$ cat config.mk
export PLATFORM = ihp-sg13g2
export DESIGN_NAME = dmem_port_arbiter
export DESIGN_NICKNAME = d
export VERILOG_FILES = /design/src/rtl/dmem_port_arbiter.sv
export SDC_FILE = /design/constraint.sdc
export NUM_CORES = 1
export LEC_CHECK = 0
export BUFFER_PORTS_ARGS = -buffer_cell sg13g2_buf_2
export CELL_PAD_IN_SITES_DETAIL_PLACEMENT = 2
export CELL_PAD_IN_SITES_GLOBAL_PLACEMENT = 2
export CORE_MARGIN = 35
export CORE_UTILIZATION = 16
export CTS_CLUSTER_DIAMETER = 80
export CTS_CLUSTER_SIZE = 4
export DETAILED_ROUTE_END_ITERATION = 16
export GPL_TIMING_DRIVEN = 0
export PLACE_DENSITY = 0.91
export SLEW_MARGIN = 5
export SYNTH_ARGS = -nofsm -noshare
export SYNTH_HDL_FRONTEND = slang
export SYNTH_SLANG_ARGS = --single-unit
export TNS_END_PERCENT = 100
$ cat constraint.sdc
create_clock -name clk -period 2.4 [get_ports clk]
set_clock_uncertainty 0.2 [all_clocks]
set_input_delay 0.12 -clock clk [delete_from_list [all_inputs] [get_ports clk]]
set_output_delay 0.12 -clock clk [all_outputs]
set_load 0.02 [all_outputs]
$ cat src/rtl/dmem_port_arbiter.sv
// Arbitrates the single DMEM port between MEM-stage loads and STQ retirement, with fence drain.
// Optional macro DMEM_ARB_PERF_EN adds perf_ld_stall, a saturating count of stalled load cycles.
module dmem_port_arbiter #(
  parameter int unsigned AM       = 11,
  parameter int unsigned DEPTH    = 2,
  parameter int unsigned MAX_WAIT = 4
) (
  input  logic          clk,
  input  logic          reset_n,
  input  logic          ld_req,
  input  logic [AM-2:0] ld_addr,
  output logic          ld_gnt,
  input  logic          mem_stq_commit,
  input  logic          stq_mem_req,
  input  logic [AM-2:0] stq_mem_addr,
  input  logic [31:0]   stq_mem_data,
  input  logic [3:0]    stq_mem_wenb,
  output logic          stq_mem_ack,
  input  logic          fence_req,
  output logic          fence_done,
  output logic          dm_en,
  output logic [3:0]    dm_wenb,
  output logic [AM-2:0] dm_addr,
  output logic [31:0]   dm_wdata
`ifdef DMEM_ARB_PERF_EN
  ,
  output logic [15:0]   perf_ld_stall
`endif
);

  localparam int unsigned OW = $clog2(DEPTH + 1);
  localparam int unsigned SW = $clog2(MAX_WAIT + 1);
  localparam logic [OW-1:0] OCC_FULL   = OW'(DEPTH);
  localparam logic [SW-1:0] STARVE_MAX = SW'(MAX_WAIT);

  typedef enum logic {RUN = 1'b0, DRAIN = 1'b1} state_e;

  state_e          state_q, state_d;
  logic [OW-1:0]   occ_q, occ_d;
  logic [SW-1:0]   starve_q, starve_d;
  logic            st_win;

  // Zero-latency grant decision; outputs held quiet while reset is asserted.
  always_comb begin
    st_win      = reset_n & stq_mem_req &
                  ((state_q == DRAIN) | (occ_q == OCC_FULL) | (starve_q == STARVE_MAX) | ~ld_req);
    stq_mem_ack = st_win;
    ld_gnt      = reset_n & ld_req & ~st_win & (state_q == RUN);
  end

  // Occupancy, starvation and fence-drain next state.
  always_comb begin
    occ_d      = occ_q + OW'(mem_stq_commit) - OW'(st_win);
    starve_d   = '0;
    state_d    = state_q;
    fence_done = 1'b0;
    if (stq_mem_req & ~st_win) begin
      starve_d = (starve_q == STARVE_MAX) ? starve_q : starve_q + SW'(1);
    end
    case (state_q)
      RUN: begin
        if (fence_req) state_d = DRAIN;
      end
      DRAIN: begin
        if (occ_d == '0) begin
          state_d    = RUN;
          fence_done = reset_n;
        end
      end
      default: state_d = RUN;
    endcase
  end

  // SRAM port mux: retiring store has priority over a granted load.
  always_comb begin
    dm_en    = 1'b0;
    dm_wenb  = '0;
    dm_addr  = '0;
    dm_wdata = '0;
    if (st_win) begin
      dm_en    = 1'b1;
      dm_wenb  = stq_mem_wenb;
      dm_addr  = stq_mem_addr;
      dm_wdata = stq_mem_data;
    end else if (ld_gnt) begin
      dm_en    = 1'b1;
      dm_addr  = ld_addr;
    end
  end

  always_ff @(posedge clk or negedge reset_n) begin
    if (!reset_n) begin
      state_q  <= RUN;
      occ_q    <= '0;
      starve_q <= '0;
    end else begin
      state_q  <= state_d;
      occ_q    <= occ_d;
      starve_q <= starve_d;
    end
  end

`ifdef DMEM_ARB_PERF_EN
  logic [15:0] perf_q, perf_d;

  always_comb begin
    perf_d = perf_q;
    if (ld_req & ~ld_gnt & (perf_q != 16'hFFFF)) perf_d = perf_q + 16'd1;
  end

  always_ff @(posedge clk or negedge reset_n) begin
    if (!reset_n) perf_q <= '0;
    else          perf_q <= perf_d;
  end

  assign perf_ld_stall = perf_q;
`endif

  // A full STQ always wins the port, so a commit into it must coincide with a retirement.
  commit_when_full_a : assert property (@(posedge clk) disable iff (!reset_n)
    !(mem_stq_commit && (occ_q == OCC_FULL) && !stq_mem_ack));

endmodule

Word level (Yosys, flattened, before mapping). Index checks and enable logic that the tools add are counted.

Register bits after elaboration: 6. Bits of input ports: 62. Output and inout bits: 50. Logic and storage cells: 35.

Add/subtract/negate cells: 3. Equality and inequality tests: 3. Muxes and demuxes: 13. Bitwise gates (word level): 12. Reduce and logical (&&, ||, !) cells: 1.

Operators by type and width (number): $mux 32 (1); $mux 10 (2); $and 1x1->1 (6); $mux 1 (6); $mux 3 (2); $mux 4 (1); $add 3x1->3 const B (1); $eq 3x3->1 const B (1); $not 1->1 (3); $or 1x1->1 (3); $add 2x1->2 (1); $eq 2x2->1 const B (1); $logic_not 2->1 (1); $ne 2x2->1 const B (1); $pmux 1 s2 (1); $sub 2x1->2 (1).

Depth between registers and ports, before layout. Gate-level depths: netlist (run 1).

Depth after elaboration: 10. Mapped depth: 7. Depth with buffers taken out: 5.

Least setup slack after synthesis (run 1). Ideal clock, no wire load.

Path type: register to output. From: register occ_q[1]. To: output fence_done. Arrival time: 0.902 ns. Setup slack: 1.178 ns. Cell stages (with the launch flop): 7. Path buffers: 1. Cells stage by stage: dfrbpq_1 > nor2b_1 > a21oi_2 > a21oi_2 > buf_8 > mux2_1 > a21oi_1.

Longest elaborated chain between the ends: 9. Elaborated cells on any way between the ends: 10.

RTL lines: start, declared (RTL line 39) `logic [OW-1:0] occ_q, occ_d;`; start signal, assigned (RTL line 94) `occ_q <= '0;`; start signal, assigned (RTL line 98) `occ_q <= occ_d;`; $eq 2x2->1 (RTL line 46) `((state_q == DRAIN) | (occ_q == OCC_FULL) | (starve_q == STARVE_MAX) | ~ld_req);`; $or 1x1->1 (3 in series) (RTL line 46); $and 1x1->1 (RTL line 45) `st_win = reset_n & stq_mem_req &`; $sub 2x1->2 (*) (RTL line 53) `occ_d = occ_q + OW'(mem_stq_commit) - OW'(st_win);`; $logic_not 2->1 (*) (RTL line 65) `if (occ_d == '0) begin`; $mux 1 (*) (RTL line 65); $mux 1 (*) (RTL line 60) `case (state_q)`; end, declared (RTL line 20) `output logic fence_done,`.

Mark *: on every way between the ends. The rest lies on a longest branch, timed or not.

Worst setup path after layout (run 1).
From: input reset_n. To: output dm_addr[0].

Longest elaborated chain between the ends: 7. Elaborated cells on any way between the ends: 8.

RTL lines: start, declared (RTL line 9) `input logic reset_n,`; $and 1x1->1 (2 in series) (RTL line 45); $not 1->1 (RTL line 48) `ld_gnt = reset_n & ld_req & ~st_win & (state_q == RUN);`; $and 1x1->1 (2 in series) (RTL line 48); $mux 10 (RTL line 85) `end else if (ld_gnt) begin`; $mux 10 (*) (RTL line 80) `if (st_win) begin`; end, declared (RTL line 23) `output logic [AM-2:0] dm_addr,`.

Marks and branches as above.

==> results of run 1 <==
[power by group]
group          switching [W]  internal [W]
clock              0.0000219     0.0000454
combinational       0.000165      0.000159
sequential         0.0000288      0.000179
total               0.000216      0.000383
[stage by stage]
stage | area (um^2) | hold WS (ns)
4_1_cts | 2460 | 0.08062
3_5_place_dp | 2368 | 0.09962
3_3_place_gp | 2310 | 0.09496
6_report | 2460 | 0.07986
5_1_grt | 2460 | 0.1027
2_1_floorplan | 1303 | 0.01226
[synth_stat cells (2+ instances only)]
cell,number
a21oi_1,2
a21oi_2,2
a22oi_1,10
and2_1,36
buf_2,4
buf_8,3
dfrbpq_1,6
inv_1,12
mux2_1,3
nand2_1,5
nor2_1,3
nor2b_1,2
o21ai_1,3
or2_1,3
xnor2_1,4
[per-layer routing]
metal	GRT usage, %	wire (um)	vias to the layer above
Metal1	-	-	595
Metal3	7.104	3814	0
Metal2	10.53	4687	496
Metal5	0	0	-
Metal4	0	0	0
[logic make-up (layout without fill, tap and decap cells)]
| logic type | Yosys count | after routing |
|---|---|---|
| simple gates | 56 | 56 |
| buf+inv | 19 | 144 |
| compound gates | 18 | 18 |
| flops | 6 | 6 |
| xor+xnor | 5 | 5 |
| mux | 3 | 3 |
[worst register-to-register path: stages, from the launching register on]
cell and delay (ns):
dfrbpq_1 0.25, nor2b_1 0.21, a21oi_2 0.07, a21oi_2 0.09, buf_8 0.08, buf_1 0.20, buf_8 0.14, buf_1 0.16
o21ai_1 0.11, o21ai_1 0.08
[layout make-up]
class,count,share of cell area (%)
buffer,7,4.351
clock buffer,3,1.770
inverter,12,2.655
multi-input combinational,82,34.00
sequential,6,11.95
timing repair buffer,122,45.28
[worst paths after layout]
path	cells past startpoint	endpoint	start
max	12	dm_addr[0]	reset_n
min	3	occ_q[0]	mem_stq_commit
max reg2reg	9	state_q	occ_q[1]
min reg2reg	1	starve_q[0]	starve_q[0]
max in group asynchronous	3	starve_q[0]	reset_n
min in group asynchronous	2	starve_q[2]	reset_n
[flip-flops by register name, indices dropped and copies added, names as in the netlist]
name and flops:
state_q 1, occ_q 2, starve_q 3
[what timing repair did]
| item | in CTS | in global routing |
|---|---|---|
| endpoints found under the setup margin | 0 | 0 |
| hold buffers | 3 | 0 |
| resized for setup | 0 | 0 |
| endpoints found under the hold margin | 6 | 0 |
==> flow_summary.toml, run 1 <==
[sta]
period_needed_ns = 2.108
fmax_ghz = 0.4744
drv_slew = 0
setup_viol = 0
hold_viol = 0
drv_fanout = 0
max_slew_margin_pct = 91.02
period_share_pct = 87.82
fin_setup_tns_ns = 0
rsz0062_at_grt = "false"
worst_pin_slew_ns = 0.2251
setup_slack_ns = 0.2922

[power_and_ir_drop]
powerDensity_mw_per_mm2 = 243.5
ir_worst_vdd_mv = 1.614
power.leakage_nw = 340.0
total_power_w = 0.0005990

[cells_and_area]
regArea_um2 = 293.9
n_antenna_cell = 0
stdcell_count = 232
post-route-util_pct = 31.53
final_nets = 296
drive_gt1_share_pct = 54.31
multi_input_area_um2 = 836.4
layout_commonest_cell = "buf_2"
n_fill_cell = 609
syn2layout_area_growth_pct = 88.86
layout_common_cells = "buf_2, and2_1, inv_1"

[detailed_routing]
vias = 1091
dr.pass1.iters = 3
drt_wl_total_mm = 8.502
ant_nets = 0
routedWlPerCell_um = 36.65
first_iter_violations = 33
drc = 0
viasPerCell = 4.703

[critical_path]
crit_path_max_fanout = 8
cp-start-kind = "input port"
path_class = "input port to output pin"
crit_arrival_ns = 1.79
crit_buf_inv = 9
worstSetupEndpointType = "output pin"
cp.required_ns = 2.08
cp_cell_sequence = "dlygate4sd3_1 > buf_2 > buf_1 > nand2_1 > a21oi_2 > buf_8 > buf_1 > buf_8 > buf_1 > a22oi_1 > inv_1 > buf_2"
crit_top_cell = "buf_1"
critical_path.top_delay_family = "buffers and inverters"
critPathMaxStageDelay_ns = 0.34
cp_slowest_cell = "dlygate4sd3_1"
r2r_setup_slack_ns = 0.68

[synthesis]
syn_area_mm2 = 0.001303
synth_ff_type = "dfrbpq_1"
yosysWarnings = 1
yosysTopAreaCellShare_pct = 25.08
ys_seq_area_share_pct = 22.57
syn_inst = 107
syn_nets = 169
avgSynthCellArea_um2 = 12.18
synth_cell_types = 24
synthMuxAreaShare_pct = 4.179
ys_ff_latch = 6
synth_xor_area_share_pct = 5.573
synthTopCellsByArea = "and2_1, dfrbpq_1, a22oi_1"
synth_simple_gate_area_share_pct = 39.43
synth_comb_area_leader = "simple AND/OR/NAND/NOR gates"
synth_compound_area_share_pct = 15.02
yosysTopAreaCell = "and2_1"

[clock_tree]
cts-root-buf = "buf_4"
insertion_delay_ns = 0.16
htreeDepth = 1
numCtsBuffers = 3
cts_setup_buffers = 0
cts_tree = "built"
cts.clk_slew.worst_paths_ns = 0.03
clockBufferDepth = 2
cts.sinks = 6

[global_route]
first_global_vias = 1229
grt-ovfl-total = 0
grt_pass1_wl_mm = 11.66
grt_usage_pct = 4.325
antenna_found_initial = 0
grt_max_degree = 9

[placed_design]
portBuffers = 111
dpl.hpwl_mm = 7.943
place_ws_ns = 0.5991
dp_cells = 226
gp_congestion = 0.6115

[status]
status = "completed"

[floorplan]
start_util_pct = 16.69
num_tap_cells = 0
rows = 23
die-area_mm2 = 0.02568
core_mm2 = 0.007804
die_w_um = 160.2
dieHeight_um = 160.2
io_pins = 112

[hold_path]
min_path_type = "input port to register"

[run]
drv_cap = 0
(Power assumes the default switching activity.)
==> run 2: changes to the inputs <==
Settings changed: BUFFER_PORTS_ARGS -buffer_cell sg13g2_buf_2 to -buffer_cell sg13g2_buf_4.
==> run 2 against run 1 <==
Worst hold slack got worse by 0.019 ns. Die area did not move. Design area grew 25%. Combinational power grew 17%. Critical path depth unchanged. Clock power increased by 1%. Setup slack lost 0.037 ns. Flip-flop and latch count did not move. Sequential share of layout area is 2.4 points lower. Sequential power hardly changed. Largest power group unchanged.
==> flow_summary.toml, run 2 (synthesized netlist as in run 1, its figures left out) <==
[critical_path]
crit_path_end = "dm_addr[0]"
path_class = "input port to output pin"
crit_buf_inv = 9
cp_cell_sequence = "dlygate4sd3_1 > buf_4 > buf_1 > nand2_1 > a21oi_2 > buf_8 > buf_1 > buf_8 > buf_1 > a22oi_1 > inv_1 > buf_4"
crit_path_max_fanout = 8
cp_slowest_cell = "dlygate4sd3_1"
cp.required_ns = 2.08
critPathMaxStageDelay_ns = 0.35
regToRegEndpoint = "state_q"
critical_path.top_delay_family = "buffers and inverters"
crit_top_cell = "buf_1"
r2r_setup_slack_ns = 0.71
timing.reg2reg.worst_path_depth = 9
r2r-start = "occ_q[1]"
setup.worst_path.start = "reset_n"
cp-start-kind = "input port"
crit_arrival_ns = 1.82
crit_cells = 12
worstSetupEndpointType = "output pin"

[sta]
rsz0062_at_grt = "false"
drv_slew = 0
period_needed_ns = 2.145
period_share_pct = 89.36
fin_setup_tns_ns = 0
fmax_ghz = 0.4663
max_slew_margin_pct = 90.96
setup_slack_ns = 0.2555
worst_pin_slew_ns = 0.2267
hold_viol = 0
setup_viol = 0
drv_fanout = 0

[cells_and_area]
final_nets = 296
syn2layout_area_growth_pct = 135.2
n_antenna_cell = 0
drive_gt1_share_pct = 54.31
largest_reg_flops = 3
layout_common_cells = "buf_4, and2_1, inv_1"
regMostFlops = "starve_q"
n_fill_cell = 562
layout_commonest_cell = "buf_4"
reg_top3 = "starve_q (3), occ_q (2), state_q (1)"

[clock_tree]
numCtsBuffers = 3
post_cts_resized = 0
cts_tree = "built"
cts-root-buf = "buf_4"
htreeDepth = 1
cts.clk_slew.worst_paths_ns = 0.03
cts.sinks = 6
clockBufferDepth = 2
insertion_delay_ns = 0.16

[detailed_routing]
first_iter_violations = 34
vias = 1051
dr.pass1.iters = 4
drc = 0
routedWlPerCell_um = 37.13
viasPerCell = 4.530
drt_wl_total_mm = 8.614
ant_nets = 0

[status]
status = "completed"

[floorplan]
die-area_mm2 = 0.02568
dieHeight_um = 160.2
die_w_um = 160.2
rows = 23
core_mm2 = 0.007804
num_tap_cells = 0
start_util_pct = 16.69
io_pins = 112

[run]
drv_cap = 0

[global_route]
antenna_found_initial = 0
grt_max_degree = 9
grt_usage_pct = 4.400
grt_pass1_wl_mm = 11.74
first_global_vias = 1237
grt-ovfl-total = 0

[placed_design]
dpl.hpwl_mm = 8.183
portBuffers = 111
place_ws_ns = 0.5914
gp_congestion = 0.6033

[power_and_ir_drop]
ir_worst_vdd_mv = 0.9589
power.leakage_nw = 321.8
powerDensity_mw_per_mm2 = 213.3

[hold_path]
min_path_type = "input port to register"
==> run 2: cell count changes in the layout (fill, tap and decap cells not counted) <==
cell | before | now
buf_2 | 115 | 4
buf_4 | 3 | 114
==> run 2: layout make-up <==
type / count / area (um^2) / area share, %
Buffer: 7 / 107.1 / 3.493
Clock buffer: 3 / 43.55 / 1.421
Inverter: 12 / 65.32 / 2.131
Multi-Input combinational cell: 82 / 836.4 / 27.29
Sequential cell: 6 / 293.9 / 9.591
Timing Repair Buffer: 122 / 1718 / 56.07
==> run 2: tightest hold or removal path: cells and delay by family <==
family / cells / cell delay, ns
buffers and inverters: 1 / 0.07
XOR/XNOR: 2 / 0.18
==> run 2: worst min-delay path by stage <==
stage	start	to	slack (ns)	cells after the start
after global placement	fence_req	state_q	0.09	3
after detailed placement	fence_req	state_q	0.09	3
after global routing	mem_stq_commit	occ_q[1]	0.07	4
after CTS	mem_stq_commit	occ_q[1]	0.06	4
after floorplan	stq_mem_req	starve_q[0]	0.01	2
final	mem_stq_commit	occ_q[0]	0.06	3
==> run 2: report_power, final <==
part           switching, W  total [W]  internal (W)
clock             0.0000227  0.0000685     0.0000455
combinational      0.000166   0.000378      0.000212
sequential        0.0000287   0.000207      0.000179
==> run 2: per-layer routing <==
layer / vias up / wire, um / GRT usage, %
Metal2: 452 / 4615 / 10.51
Metal3: 2 / 3990 / 7.387
Metal5: - / 0 / 0
Metal4: 0 / 8 / 0
Metal1: 597 / - / -
==> run 2: stage by stage <==
| step | hold slack, ns | std cells | total power, W | area, um^2 | utilization (%) |
|---|---|---|---|---|---|
| finish | 0.06093 | 232 | 0.0006538 | 3065 | 39.27 |
| global route | 0.07484 | 232 | 0.0006944 | 3065 | 39.27 |
| CTS | 0.05703 | 232 | 0.0006662 | 3065 | 39.27 |
| detailed placement | 0.09450 | 226 | 0.0005926 | 2972 | 38.08 |
| global placement | 0.09028 | 218 | 0.0005726 | 2914 | 37.34 |
| floorplan | 0.01226 | 107 | 0.0003901 | 1303 | - |
==> run 2: repair_timing <==
item,4_1_cts,5_1_grt
endpoints found under the hold margin,6,0
setup buffers,0,0
hold buffers,3,0
==> run 3: changes to the inputs <==
Settings changed: RECOVER_POWER set to 50.
==> run 3 against run 2 <==
Via count is 0.38% higher. Flip-flop and latch count stayed put. Sequential share of layout area is 0.53 points higher. Core utilization is 2.1 points lower. Critical path depth stayed put. Clock power hardly changed. Design area is 5.3% lower. Die area stayed put. Setup slack better by 0.014 ns. Largest cell class unchanged. Highest routed layer unchanged.
==> flow_summary.toml, run 3 (synthesized netlist as in run 1, its figures left out) <==
[status]
status = "completed"

[detailed_routing]
routedWlPerCell_um = 37.12
drt_wl_total_mm = 8.612
first_iter_violations = 38
vias = 1055
drc = 0
viasPerCell = 4.547
ant_nets = 0
dr.pass1.iters = 4

[critical_path]
cp.required_ns = 2.08
worstSetupEndpointType = "output pin"
cp-start-kind = "input port"
crit_arrival_ns = 1.81
crit_path_max_fanout = 8
path_class = "input port to output pin"

[cells_and_area]
n_fill_cell = 577
reg_top3 = "starve_q (3), occ_q (2), state_q (1)"
layout_common_cells = "buf_4, and2_1, buf_1"
final_nets = 296
layout_commonest_cell = "buf_4"
largest_reg_flops = 3
n_antenna_cell = 0
multi_input_area_um2 = 831.0
regArea_um2 = 293.9
drive_gt1_share_pct = 44.40
syn2layout_area_growth_pct = 122.8
regMostFlops = "starve_q"

[sta]
fin_setup_tns_ns = 0
period_share_pct = 88.78
timing.hold.ws_ns = 0.06144
max_slew_margin_pct = 92.32
worst_pin_slew_ns = 0.1927
hold_viol = 0
drv_slew = 0
drv_fanout = 0
setup_viol = 0
period_needed_ns = 2.131
fmax_ghz = 0.4693
rsz0062_at_grt = "false"

[clock_tree]
post_cts_resized = 0
cts.sinks = 6
clockBufferDepth = 2
cts_setup_buffers = 0
cts_tree = "built"
cts.clk_slew.worst_paths_ns = 0.03
insertion_delay_ns = 0.16
hold_buffers = 3
cts-root-buf = "buf_4"
htreeDepth = 1
numCtsBuffers = 3

[floorplan]
num_tap_cells = 0
start_util_pct = 16.69
die_w_um = 160.2
die-area_mm2 = 0.02568
core_mm2 = 0.007804
rows = 23
io_pins = 112
dieHeight_um = 160.2

[placed_design]
dpl.hpwl_mm = 8.183
gp_congestion = 0.6033
portBuffers = 111

[global_route]
grt_max_degree = 9
grt_usage_pct = 4.400
grt-ovfl-total = 0
grt_pass1_wl_mm = 11.74
first_global_vias = 1237
antenna_found_initial = 0

[hold_path]
min_path_type = "input port to register"

[power_and_ir_drop]
powerDensity_mw_per_mm2 = 216.6
power.leakage_nw = 325.5
ir_worst_vdd_mv = 1.012

[run]
drv_cap = 0
run 3: worst paths after layout:
check | start | to | slack, ns | depth (start not counted)
max | reset_n | dm_addr[0] | 0.27 | 12
min | mem_stq_commit | occ_q[0] | 0.06 | 3
max in group asynchronous | reset_n | starve_q[0] | 1.41 | 3
min in group asynchronous | reset_n | state_q | 0.33 | 2
max reg2reg | occ_q[1] | state_q | 0.74 | 9
min reg2reg | starve_q[0] | starve_q[0] | 0.11 | 1
run 3: final cells by class:
class	instances	area share (%)
timing repair buffer	122	55.19
sequential	6	10.13
multi-input combinational	82	28.62
inverter	12	2.250
buffer	7	2.313
clock buffer	3	1.500
run 3: through the flow:
step	instance area, um^2	power [W]	utilization, %	std cells	worst slack, ns
after floorplan	1303	0.0003901	-	107	1.178
after global placement	2914	0.0005726	37.34	218	1.052
after detailed placement	2972	0.0005926	38.08	226	0.5914
after CTS	3065	0.0006662	39.27	232	0.2192
after global routing	2903	0.0006687	37.20	232	0.07231
final	2903	0.0006289	37.20	232	0.2693
run 3: layer usage:
layer	up-vias	routed length (um)	global-route usage, %
Metal4	0	8	0
Metal3	2	4014	7.387
Metal1	599	-	-
Metal5	-	0	0
Metal2	454	4590	10.51
run 3: where the power goes:
group / switching, W / internal [W] / total (W)
Combinational: 0.000164 / 0.000189 / 0.000353
Sequential: 0.0000287 / 0.000179 / 0.000207
Clock: 0.0000228 / 0.0000455 / 0.0000685
Total: 0.000215 / 0.000413 / 0.000629
run 3: worst max-delay path: stages:
cell and delay (ns):
dlygate4sd3_1 0.34, buf_1 0.10, buf_1 0.20, nand2_1 0.10
a21oi_2 0.08, buf_8 0.08, buf_1 0.16, buf_1 0.13
buf_1 0.18, a22oi_1 0.13, inv_1 0.05, buf_4 0.10
